## src/rtl/multibank_fifo_ctrl.sv

```systemverilog
// Ring controller for NUM_BANKS external FIFO banks used as a multi-buffer.
// Optional MBFC_FLUSH_EN adds a flush input that seals a partially filled write bank.
module multibank_fifo_ctrl #(
  parameter int unsigned NUM_BANKS    = 2,
  parameter int unsigned RESET_CYCLES = 4
) (
  input  logic                             clk,
  input  logic                             reset_n,
  input  logic [NUM_BANKS-1:0]             full,
  input  logic [NUM_BANKS-1:0]             empty,
  input  logic                             wr_req,
  input  logic                             rd_req,
  input  logic                             err_clr,
`ifdef MBFC_FLUSH_EN
  input  logic                             flush,
`endif
  output logic [NUM_BANKS-1:0]             fifo_reset,
  output logic [NUM_BANKS-1:0]             wr_en,
  output logic [NUM_BANKS-1:0]             rd_en,
  output logic                             in_ready,
  output logic                             out_valid,
  output logic                             error,
  output logic [$clog2(NUM_BANKS+1)-1:0]   sealed_cnt
);

  localparam int unsigned PW = (NUM_BANKS > 1) ? $clog2(NUM_BANKS) : 1;
  localparam int unsigned CW = $clog2(NUM_BANKS + 1);
  localparam int unsigned RW = (RESET_CYCLES > 1) ? $clog2(RESET_CYCLES) : 1;

  typedef enum logic [1:0] {
    RST_SEQ,
    RUN,
    ERR
  } state_t;

  state_t               state, state_nxt;
  logic [RW-1:0]        rst_cnt;
  logic [PW-1:0]        wr_ptr, rd_ptr;
  logic [NUM_BANKS-1:0] sealed, sealed_nxt;
  logic [CW-1:0]        cnt_nxt;
  logic                 seal, drain, err_det, rst_done, flush_hit;

  function automatic logic [PW-1:0] ptr_inc(input logic [PW-1:0] p);
    return (p == PW'(NUM_BANKS - 1)) ? '0 : p + PW'(1);
  endfunction

`ifdef MBFC_FLUSH_EN
  assign flush_hit = flush && !empty[wr_ptr];
`else
  assign flush_hit = 1'b0;
`endif

  always_ff @(posedge clk or negedge reset_n) begin
    if (!reset_n) state <= RST_SEQ;
    else          state <= state_nxt;
  end

  always_comb begin
    state_nxt  = state;
    fifo_reset = '0;
    wr_en      = '0;
    rd_en      = '0;
    in_ready   = 1'b0;
    out_valid  = 1'b0;
    seal       = 1'b0;
    drain      = 1'b0;
    err_det    = 1'b0;
    rst_done   = (rst_cnt == RW'(RESET_CYCLES - 1));
    case (state)
      RST_SEQ: begin
        fifo_reset = '1;
        if (rst_done) state_nxt = RUN;
      end
      RUN: begin
        in_ready  = !sealed[wr_ptr] && !full[wr_ptr];
        out_valid = sealed[rd_ptr] && !empty[rd_ptr];
        if (wr_req && in_ready)  wr_en[wr_ptr] = 1'b1;
        if (rd_req && out_valid) rd_en[rd_ptr] = 1'b1;
        for (int unsigned i = 0; i < NUM_BANKS; i++) begin
          if (full[i] && empty[i])                             err_det = 1'b1;
          if (!sealed[i] && (PW'(i) != wr_ptr) && !empty[i])   err_det = 1'b1;
          if (sealed[i] && empty[i] && full[i])                err_det = 1'b1;
        end
        // A flush coinciding with full on the same bank still yields one seal.
        seal  = !sealed[wr_ptr] && (full[wr_ptr] || flush_hit);
        drain = sealed[rd_ptr] && empty[rd_ptr];
        if (err_det) begin
          state_nxt = ERR;
          seal      = 1'b0;
          drain     = 1'b0;
        end
      end
      ERR: begin
        fifo_reset = '1;
        state_nxt  = RST_SEQ;
      end
      default: state_nxt = RST_SEQ;
    endcase

    sealed_nxt = sealed;
    if (seal)  sealed_nxt[wr_ptr] = 1'b1;
    if (drain) sealed_nxt[rd_ptr] = 1'b0;
    if ((state == RST_SEQ) && rst_done) sealed_nxt = '0;

    // sealed_cnt tracks the registered sealed vector, so count its next value.
    cnt_nxt = '0;
    for (int unsigned i = 0; i < NUM_BANKS; i++)
      cnt_nxt = cnt_nxt + CW'(sealed_nxt[i]);
  end

  always_ff @(posedge clk or negedge reset_n) begin
    if (!reset_n) begin
      rst_cnt    <= '0;
      wr_ptr     <= '0;
      rd_ptr     <= '0;
      sealed     <= '0;
      sealed_cnt <= '0;
      error      <= 1'b0;
    end else begin
      sealed     <= sealed_nxt;
      sealed_cnt <= cnt_nxt;
      rst_cnt    <= ((state == RST_SEQ) && !rst_done) ? rst_cnt + RW'(1) : '0;
      if ((state == RST_SEQ) && rst_done) begin
        wr_ptr <= '0;
        rd_ptr <= '0;
      end else begin
        if (seal)  wr_ptr <= ptr_inc(wr_ptr);
        if (drain) rd_ptr <= ptr_inc(rd_ptr);
      end
      if (err_det)      error <= 1'b1;
      else if (err_clr) error <= 1'b0;
    end
  end

endmodule

```

## config.mk

```make
export PLATFORM = asap7
export DESIGN_NAME = multibank_fifo_ctrl
export DESIGN_NICKNAME = d
export VERILOG_FILES = /design/src/rtl/multibank_fifo_ctrl.sv
export SDC_FILE = /design/constraint.sdc
export NUM_CORES = 1
export LEC_CHECK = 0
export ABC_AREA = 1
export BUFFER_PORTS_ARGS = -buffer_cell BUFx4_ASAP7_75t_R
export CAP_MARGIN = 20
export CORE_MARGIN = 2
export CORE_UTILIZATION = 40
export CORNER = TC
export DETAILED_ROUTE_END_ITERATION = 7
export PLACE_DENSITY = 0.75
export SETUP_SLACK_MARGIN = 50.0
export SLEW_MARGIN = 20
export SYNTH_ARGS = -nofsm -noshare
export SYNTH_HDL_FRONTEND = slang
export SYNTH_SLANG_ARGS = --single-unit
```

## constraint.sdc

```tcl
# times in ps, capacitances in fF
create_clock -name clk -period 490 [get_ports clk]
set_input_delay 49 -clock clk [delete_from_list [all_inputs] [get_ports clk]]
set_output_delay 49 -clock clk [all_outputs]
set_load 2 [all_outputs]
```

# == Yosys cells after proc, flatten, opt, wreduce, memory -nomap -nowiden ==
# Index checks and enable logic that the tools add are counted.
# Widths: inputs -> output; s select.
# op_classes
n_mux,46
addsub,4
eq_ne,5
n_lt_le_gt_ge,4
reduce_logical,34
bitwise_logic,4
# ops
operator,count
$mux 1,32
$mux 2,11
$logic_and 1x1->1,20
$logic_not 1->1,8
$reduce_bool 2->1,3
$eq 2x2->1 const B,2
$lt 1x2->1 const B,2
$ne 2x2->1 const B,2
$pmux 2 s2,1
$add 1x1->1 const B,2
$add 1x1->2,1
$add 2x1->2 const B,1
$and 2x2->2,1
$demux 1 s1,2
$eq 2x1->1 const B,1
$ge 1x1->1 const B,2
$logic_not 2->1,1
$not 2->2,1
$or 2x2->2,1
$reduce_and 2->1,1
$reduce_or 2->1,1
$not 1->1,1
# word_totals
output_inout_bits,11
register_bits,11
in_bits,9

# == Depth between registers and ports, before layout ==
# Gate-level depths: netlist of the first run.
# logic_depth
word_depth,16
depth_mapped,9
depth_no_buf,8

# == Worst setup path after synthesis of the first run ==
# No wires, ideal clock.
# synth_path
path_type,flip-flop to output port
startpoint,register state[0]
endpoint,output rd_en[0]
stages_incl_launch_ff,6
t_required_ps,441.0
n_path_buf,1
setup_slack_ps,226.7
t_arrival_ps,214.3
path_cell_list,DFFASRHQNx1 NOR2x1 OA211x2 BUFx2 NAND2x1 NOR2x1
# synth_between
elab_chain_cells,2
# synth_rtl
element,line,text
"start, declared",36,"state_t state, state_nxt;"
"start signal, assigned",55,else state <= state_nxt;
$eq 2x1->1,69,case (state)
$mux 2,69,
"end, declared",19,"output logic [NUM_BANKS-1:0] rd_en,"
# Every way passes these cells.

# == Worst setup path after layout of the first run ==
# layout_path
startpoint,register wr_ptr
endpoint,output wr_en[1]
# layout_between
elab_chain_cells,7
# layout_rtl
element,line,text
"start, declared",38,"logic [PW-1:0] wr_ptr, rd_ptr;"
"start signal, assigned",127,if (seal) wr_ptr <= ptr_inc(wr_ptr);
"parallel branches: the longest is 5 deep, another holds $lt 1x2->1",n/a,
$mux 2 *,77,if (wr_req && in_ready) wr_en[wr_ptr] = 1'b1;
$mux 2 *,69,
"end, declared",18,"output logic [NUM_BANKS-1:0] wr_en,"
# Every way passes the cells marked *. The select of a mux whose other input is x is not followed.

==> flow_summary.yaml, run 1 <==
timing:
  fin_skew_ps: 2.89
  max_freq_mhz: 2840
  relSlewSlack: 0.672
  slew_violations: 0
  tns_ps: 0
  finalHoldViolations: 0
  whs_ps: 6.41
  min_period_ps: 353
  fin_crit_sh: 0.720
  rsz0062_at_grt: "false"
  worstMarginPinSlew_ps: 105
  setup_violations: 0
finish:
  area_growth_pct: 30.6
  antenna_cells: 0
  fin_nets: 115
  drive_above_1_share: 0.333
  fillers: 133
power_and_ir_drop:
  p_int_mw: 0.0733
  p_sw_mw: 0.0570
  sw_frac_of_total: 0.437
  powerDensity_nw_per_um2: 9480
  p_leak_nw: 10.5
  p_seq_frac: 0.376
  pwr-share-clk: 0.127
  ir_drop_mv: 3.97
  p_comb_frac: 0.497
min_path:
  hold_class: "in2async"
clock_tree:
  clk_latency_ps: 39
  clkSlewWorstSetupHoldPaths_ps: 20
  cts.path.max_buffers: 2
  cts_tree: "done"
  htree_levels: 1
  post_cts_resized: 0
  cts_sinks: 11
  hold_buffers: 0
  cts_buffers: 3
  cts_root_buf: "BUFx2"
  cts_setup_buffers: 0
setup_path:
  cp_data_arrival_time_ps: 304
  r2r_slack_ps: 199
  r2r_cells: 8
  worstSetupStartpointType: "register"
  required_ps: 441
  worstSetupEndpoint: "wr_en[1]"
  slowest_delay_ps: 101
  cp.depth: 8
  worstSetupPathType: "reg2out"
  path_cells: "INVx8 -> OR2x2 -> OAI21x1 -> INVx1 -> AND3x1 -> NAND2x1 -> NOR2x1 -> BUFx4"
  rr_endpoint: "sealed_cnt[0]$_DFF_PN0_"
  crit_slowest_cell: "DFFASRHQNx1"
  r2r_start: "wr_ptr$_DFFE_PN0P_"
  critPathBufInv: 3
  end_kind: "output port"
  critPathMaxFanout: 6
  crit_family: "flip-flops"
  startpoint: "wr_ptr$_DFFE_PN0P_"
synth:
  synth_common_cells: "11 x DFFASRHQNx1, 10 x NOR2x1, 9 x INVx1"
  synth_top_cell_area_share: 0.396
  synthArstFlopShare: 1.00
  netlist_area_sq_um: 10.5
  synth_ff_type: "DFFASRHQNx1"
  yosysWarnings: 1
  synthTopCellsByArea: "DFFASRHQNx1 40%, NOR2x1 8.3%, AOI21x1 6.6%"
  synth_area_leader_cell: "DFFASRHQNx1"
  syn_avg_cell_area_sq_um: 0.139
  synth_seq_area_share: 0.396
  synth_seq_cells: 11
  synth.most_common_cell: "DFFASRHQNx1"
  synthCells: 76
  yosysUniqueCellTypes: 24
detailed_routing:
  wl_m3_um: 96
  avgRoutedWirePerCell_um: 1.29
  drtIter0Drc: 14
  m2_length_um: 64
  drc_errors: 0
  first_pass_iters: 2
  via_per_inst: 4.99
  num_vias: 704
  wirelength_um: 182
  detail-route-antenna-nets: 0
  dr_wl_m4_um: 11
grt:
  grt_pass1_vias: 707
  grt_max_degree: 12
  grt_first_pass_wirelength_um: 299
  overflow: 0
  groute.usage.overall: 0.0271
placed_design:
  dpl.hpwl_um: 161
  globalplace.congestion: 0.484
  port-buffer-count: 19
floorplanning:
  dieArea_sq_um: 83.4
  die_w_um: 9.13
  start_util: 0.427
  core_sq_um: 24.7
  pin_count: 20
  die_height_um: 9.13
  rows: 18
job:
  maxCapViolCount: 0
run_status:
  status: "finished, final reports clean"
[flip-flops by register name, indices dropped and copies added (netlist names)]
signal	count
error	1
state	2
wr_ptr	1
sealed	2
rst_cnt	2
rd_ptr	1
sealed_cnt	2
[stage by stage]
stage	setup WS, ps	utilization	power (mW)	cells	cell area [sq um]
final	137	0.557	0.130	141	13.7
after global routing	127	0.557	0.135	141	13.7
after CTS	137	0.557	0.132	141	13.7
after detailed placement	185	0.546	0.115	137	13.5
after global placement	192	0.546	0.114	137	13.5
after floorplan	227	-	0.106	86	11.0
[power groups by stage]
stage	logic (mW)	registers, mW	clock network (mW)
after floorplan	0.0619	0.0442	0
after global placement	0.0646	0.0494	0
after detailed placement	0.0651	0.0499	0
after CTS	0.0654	0.0492	0.0171
after global routing	0.0676	0.0498	0.0180
final	0.0648	0.0490	0.0166
[layer usage]
layer / part of all wire / global-route usage / vias to the layer above
M3: 0.53 / 0.0590 / 37
M6: 0 / 0 / 0
M1: - / - / 281
M2: 0.35 / 0.0473 / 372
M4: 0.060 / 0.0156 / 14
M7: 0 / 0 / -
M5: 0.055 / 0.00908 / 0
[cells in the final DEF (no fill, tap or decap)]
master / instances
TIEHIx1: 11
NAND2x2: 2
AO21x1: 3
OR3x4: 1
DFFASRHQNx1: 11
AND2x2: 3
NOR2x2: 1
OAI21x1: 6
INVx1: 9
NOR2x1: 10
AND3x1: 3
OA211x2: 1
NAND2x1: 7
NAND3x1: 2
BUFx2: 4
INVx3: 1
INVx8: 1
NOR3x1: 1
XOR2x1: 1
AOI21x1: 6
BUFx4: 19
OA21x2: 1
OR2x2: 1
[final cells by class]
type | instances | area [sq um] | share of cell area
Inverter | 11 | 0.612 | 0.0445
Tie cell | 11 | 0.481 | 0.0350
Sequential cell | 11 | 4.17 | 0.303
Multi-Input combinational cell | 49 | 5.21 | 0.379
Timing Repair Buffer | 19 | 1.94 | 0.141
Clock buffer | 4 | 0.292 | 0.0212
Tap cell | 36 | 1.05 | 0.0764
[worst min-delay path by stage]
| stage | end | cells after the start |
|---|---|---|
| CTS | rst_cnt[0]$_DFF_PN0_ | 1 |
| global placement | rd_ptr$_DFFE_PN0P_ | 1 |
| floorplan | error$_DFFE_PN0P_ | 0 |
| finish | rst_cnt[0]$_DFF_PN0_ | 1 |
| detailed placement | rst_cnt[0]$_DFF_PN0_ | 1 |
| global route | state[0]$_DFFE_PN0P_ | 1 |
[kinds of logic after synthesis]
| family | Yosys count | synth area share |
|---|---|---|
| buf+inv | 15 | 0.105 |
| simple gates | 31 | 0.299 |
| flops | 11 | 0.396 |
| other cells | 1 | 0.00416 |
| xor+xnor | 1 | 0.0166 |
| compound gates | 17 | 0.179 |
Note: power is estimated with default switching activity, not from simulation.
==> run 2: changes to the inputs <==
Clock period 490 ps to 350 ps, I/O delays scaled along.
==> flow_summary.yaml, run 2 (synthesis results as in run 1) <==
finish:
  layout_commonest_cell: "BUFx4"
  final_cell_mix: "15 x BUFx4, 12 x BUFx3, 11 x DFFASRHQNx1, 11 x TIEHIx1, 10 x NOR2x1"
  fin_nets: 129
  antenna_cells: 0
  stdcell_area_sq_um: 15.1
  instances_no_fill: 155
  post-route-util: 0.613
  drive_above_1_share: 0.420
  area_growth_pct: 43.8
power_and_ir_drop:
  pwr-share-clk: 0.111
  p_int_mw: 0.123
  sw_frac_of_total: 0.411
  ir_drop_mv: 7.25
  p_sw_mw: 0.0858
  p_leak_nw: 13.0
  p_seq_frac: 0.297
  p_comb_frac: 0.592
  powerDensity_nw_per_um2: 13800
placed_design:
  placed_cell_area_sq_um: 13.5
  place_inst: 137
  dpl.hpwl_um: 162
  globalplace.congestion: 0.483
  port-buffer-count: 19
detailed_routing:
  wl_m3_um: 102
  drc_errors: 0
  first_pass_iters: 2
  drtIter0Drc: 1
  m2_length_um: 70
  detail-route-antenna-nets: 0
  num_vias: 763
  dr_wl_m4_um: 9
  avgRoutedWirePerCell_um: 1.28
  via_per_inst: 4.92
  wirelength_um: 198
setup_path:
  cp_data_arrival_time_ps: 260
  r2r_cells: 10
  worstSetupStartpointType: "register"
  required_ps: 315
  end_kind: "output port"
  critPathMaxFanout: 6
  worstSetupPathType: "reg2out"
  r2r_slack_ps: 78
timing:
  relSlewSlack: 0.803
  min_period_ps: 295
  slew_violations: 0
  rsz0062_at_grt: "true"
  fin_skew_ps: 2.77
  setup_violations: 0
  worstMarginPinSlew_ps: 63.0
  max_freq_mhz: 3390
  fin_crit_sh: 0.842
  finalHoldViolations: 0
  tns_ps: 0
floorplanning:
  core_sq_um: 24.7
  rows: 18
  die_w_um: 9.13
  start_util: 0.427
  pin_count: 20
  dieArea_sq_um: 83.4
  die_height_um: 9.13
clock_tree:
  clk_latency_ps: 40
  cts_buffers: 3
  htree_levels: 1
  cts_tree: "done"
  cts_root_buf: "BUFx2"
  cts.path.max_buffers: 2
  cts_sinks: 11
  clkSlewWorstSetupHoldPaths_ps: 20
grt:
  grt_max_degree: 12
  overflow: 0
  groute.usage.overall: 0.0301
  grt_pass1_vias: 724
  grt_first_pass_wirelength_um: 328
min_path:
  hold_class: "in2async"
job:
  maxCapViolCount: 0
run_status:
  status: "finished, final reports clean"
-- run 2: cell types whose count changed in the layout (fill, tap and decap cells not counted) --
cell	change
NAND2x1	-1
BUFx4f	+4
BUFx3	+12
NAND2x2	+1
BUFx4	-4
BUFx2	+1
BUFx6f	+1
-- run 2: metrics by stage --
stage / worst slack [ps] / hold WS [ps] / power, mW
final: 55.4 / 7.48 / 0.209
after detailed placement: 60.1 / 38.8 / 0.161
after floorplan: 92.6 / 13.8 / 0.149
after CTS: 50.3 / 7.60 / 0.198
after global placement: 63.3 / 38.7 / 0.160
after global routing: 42.5 / 5.38 / 0.217
-- run 2: power groups by stage --
| stage | clock [mW] | combinational (mW) | sequential (mW) |
|---|---|---|---|
| 5_1_grt | 0.0251 | 0.129 | 0.0630 |
| 2_1_floorplan | 0 | 0.0867 | 0.0619 |
| 6_report | 0.0232 | 0.124 | 0.0620 |
| 4_1_cts | 0.0235 | 0.112 | 0.0620 |
| 3_3_place_gp | 0 | 0.0903 | 0.0694 |
| 3_5_place_dp | 0 | 0.0908 | 0.0701 |
-- run 2: layer usage --
metal / track usage / share of wire / vias up
M1: - / - / 310
M2: 0.0561 / 0.35 / 407
M3: 0.0590 / 0.52 / 27
M4: 0.0156 / 0.045 / 19
M5: 0.0167 / 0.081 / 0
M6: 0 / 0 / 0
M7: 0 / 0 / -
-- run 2: cell type report --
type | instances | area (sq um)
timing repair buffer | 33 | 3.27
tap | 36 | 1.05
inverter | 11 | 0.612
clock buffer | 4 | 0.292
fill | 124 | 9.54
multi-input combinational | 49 | 5.26
tie | 11 | 0.481
sequential | 11 | 4.17
-- run 2: repair_timing --
item | 4_1_cts | 5_1_grt
pin swaps | 1 | 6
hold endpoints to repair | 11 | 0
hold buffers | 1 | 0
endpoints found under the setup margin | 5 | 4
resized for setup | 0 | 5
setup buffers | 7 | 6
-- run 2: final timing paths --
path	startpoint	end
max in group asynchronous	reset_n	sealed_cnt[1]$_DFF_PN0_
hold / removal	reset_n	rst_cnt[0]$_DFF_PN0_
hold reg to reg	state[1]$_DFFE_PN0P_	rst_cnt[0]$_DFF_PN0_
setup / recovery	wr_ptr$_DFFE_PN0P_	wr_en[1]
setup reg to reg	wr_ptr$_DFFE_PN0P_	sealed_cnt[0]$_DFF_PN0_
min in group clk	err_clr	error$_DFFE_PN0P_
-- run 2: worst max-delay path, cell delays in order, from the launching register on --
cell,delay (ps)
DFFASRHQNx1,62
BUFx6f,26
INVx8,9
OR2x2,19
OAI21x1,12
INVx1,12
AND3x1,29
NAND2x1,15
NOR2x1,15
BUFx4f,19
==> run 3: changes to the inputs <==
Clock period 350 ps to 306 ps, I/O delays scaled along.
==> flow_summary.yaml, run 3 (synthesis results as in run 1) <==
run_status:
  status: "finished, final reports clean"
timing:
  max_freq_mhz: 3390
  rsz0062_at_grt: "true"
  finalHoldViolations: 0
  fin_crit_sh: 0.965
  relSlewSlack: 0.813
  fin_skew_ps: 2.65
  tns_ps: 0
  setup_violations: 0
  slew_violations: 0
  worstMarginPinSlew_ps: 59.8
  min_period_ps: 295
placed_design:
  port-buffer-count: 19
  dpl.hpwl_um: 161
  globalplace.congestion: 0.490
  place_inst: 139
setup_path:
  worstSetupPathType: "reg2out"
  worstSetupStartpointType: "register"
  rr_endpoint: "sealed_cnt[0]$_DFF_PN0_"
  slowest_delay_ps: 67
  end_kind: "output port"
  r2r_slack_ps: 31
  r2r_cells: 9
  crit_family: "simple AND/OR/NAND/NOR gates"
  critPathMaxFanout: 2
  crit_slowest_cell: "DFFASRHQNx1"
  critPathBufInv: 4
  r2r_start: "rd_ptr$_DFFE_PN0P_"
  path_cells: "BUFx6f -> INVx8 -> OR2x2 -> OAI21x1 -> INVx1 -> AND3x1 -> NAND2x1 -> NOR2x1 -> BUFx4f"
  required_ps: 275
  cp_data_arrival_time_ps: 265
clock_tree:
  cts.path.max_buffers: 2
  cts_buffers: 3
  htree_levels: 1
  cts_tree: "done"
  cts_root_buf: "BUFx2"
  clk_latency_ps: 41
  cts_sinks: 11
  clkSlewWorstSetupHoldPaths_ps: 22
grt:
  grt_pass1_vias: 753
  groute.usage.overall: 0.0317
  grt_max_degree: 12
  grt_first_pass_wirelength_um: 345
  overflow: 0
finish:
  instances_no_fill: 161
  area_growth_pct: 50.8
  drive_above_1_share: 0.456
  antenna_cells: 0
  final_cell_mix: "17 x BUFx3, 14 x BUFx4, 11 x DFFASRHQNx1, 11 x TIEHIx1"
  layout_commonest_cell: "BUFx3"
  fin_nets: 135
floorplanning:
  dieArea_sq_um: 83.4
  core_sq_um: 24.7
  pin_count: 20
  die_w_um: 9.13
  start_util: 0.427
  die_height_um: 9.13
  rows: 18
detailed_routing:
  avgRoutedWirePerCell_um: 1.29
  num_vias: 797
  drc_errors: 0
  m2_length_um: 67
  detail-route-antenna-nets: 0
  wl_m3_um: 110
  first_pass_iters: 3
  drtIter0Drc: 32
  dr_wl_m4_um: 12
  via_per_inst: 4.95
  wirelength_um: 208
power_and_ir_drop:
  powerDensity_nw_per_um2: 16000
  p_leak_nw: 14.4
  ir_drop_mv: 8.28
min_path:
  hold_class: "in2async"
job:
  maxCapViolCount: 0
## run 3: layout make-up
type                            count  area, sq um
Fill cell                         129         8.79
Inverter                           11        0.612
Clock buffer                        4        0.423
Sequential cell                    11         4.17
Timing Repair Buffer               39         3.82
Multi-Input combinational cell     49         5.32
Tie cell                           11        0.481
Tap cell                           36         1.05
## run 3: layer usage
layer / global-route usage / vias to the layer above / share of wire
M3: 0.0636 / 41 / 0.53
M2: 0.0565 / 415 / 0.32
M6: 0 / 0 / 0
M4: 0.0156 / 20 / 0.058
M7: 0 / - / 0
M1: - / 321 / -
M5: 0.0196 / 0 / 0.087
## run 3: per-stage QoR
| step | power [mW] | worst slack (ps) | util | hold slack [ps] | instance area [sq um] |
|---|---|---|---|---|---|
| after detailed placement | 0.187 | 19.6 | 0.553 | 34.2 | 13.6 |
| after global routing | 0.264 | 1.24 | 0.644 | 15.3 | 15.9 |
| after CTS | 0.247 | 12.3 | 0.623 | 1.57 | 15.4 |
| final | 0.254 | 10.8 | 0.644 | 17.5 | 15.9 |
| after floorplan | 0.169 | 50.5 | - | 9.44 | 10.9 |
| after global placement | 0.186 | 22.9 | 0.553 | 34.4 | 13.6 |
## run 3: power breakdown
group | switching [mW] | leakage (nW) | internal (mW)
registers | 0.0149 | 1.69 | 0.0556
logic | 0.0712 | 12.2 | 0.0740
clock network | 0.0147 | 0.512 | 0.0236
## run 3: timing repair
item,in CTS,in global routing
endpoints found under the hold margin,11,6
hold buffers,1,1
setup endpoints to repair,9,12
setup buffers,12,4
pin swaps,10,6
resized for setup,6,2
## run 3: how the worst max path moves through the flow
stage	from	to	slack (ps)	depth (start not counted)
after floorplan	wr_ptr$_DFFE_PN0P_	sealed_cnt[0]$_DFF_PN0_	50	9
after global placement	wr_ptr$_DFFE_PN0P_	sealed_cnt[0]$_DFF_PN0_	23	8
after detailed placement	wr_ptr$_DFFE_PN0P_	sealed_cnt[0]$_DFF_PN0_	20	8
after CTS	wr_ptr$_DFFE_PN0P_	wr_en[0]	12	9
after global routing	wr_ptr$_DFFE_PN0P_	wr_en[1]	1	9
final	wr_ptr$_DFFE_PN0P_	wr_en[0]	11	9
## run 3: worst register-to-register path, delay by kind of cell, from the launching register on
| kind | cells | stage delay [ps] |
|---|---|---|
| DFF | 1 | 80 |
| buffers and inverters | 3 | 69 |
| AOI/OAI and AO/OA | 3 | 54 |
| and+or+nand+nor | 2 | 28 |
| xor gates and xnor gates | 1 | 26 |
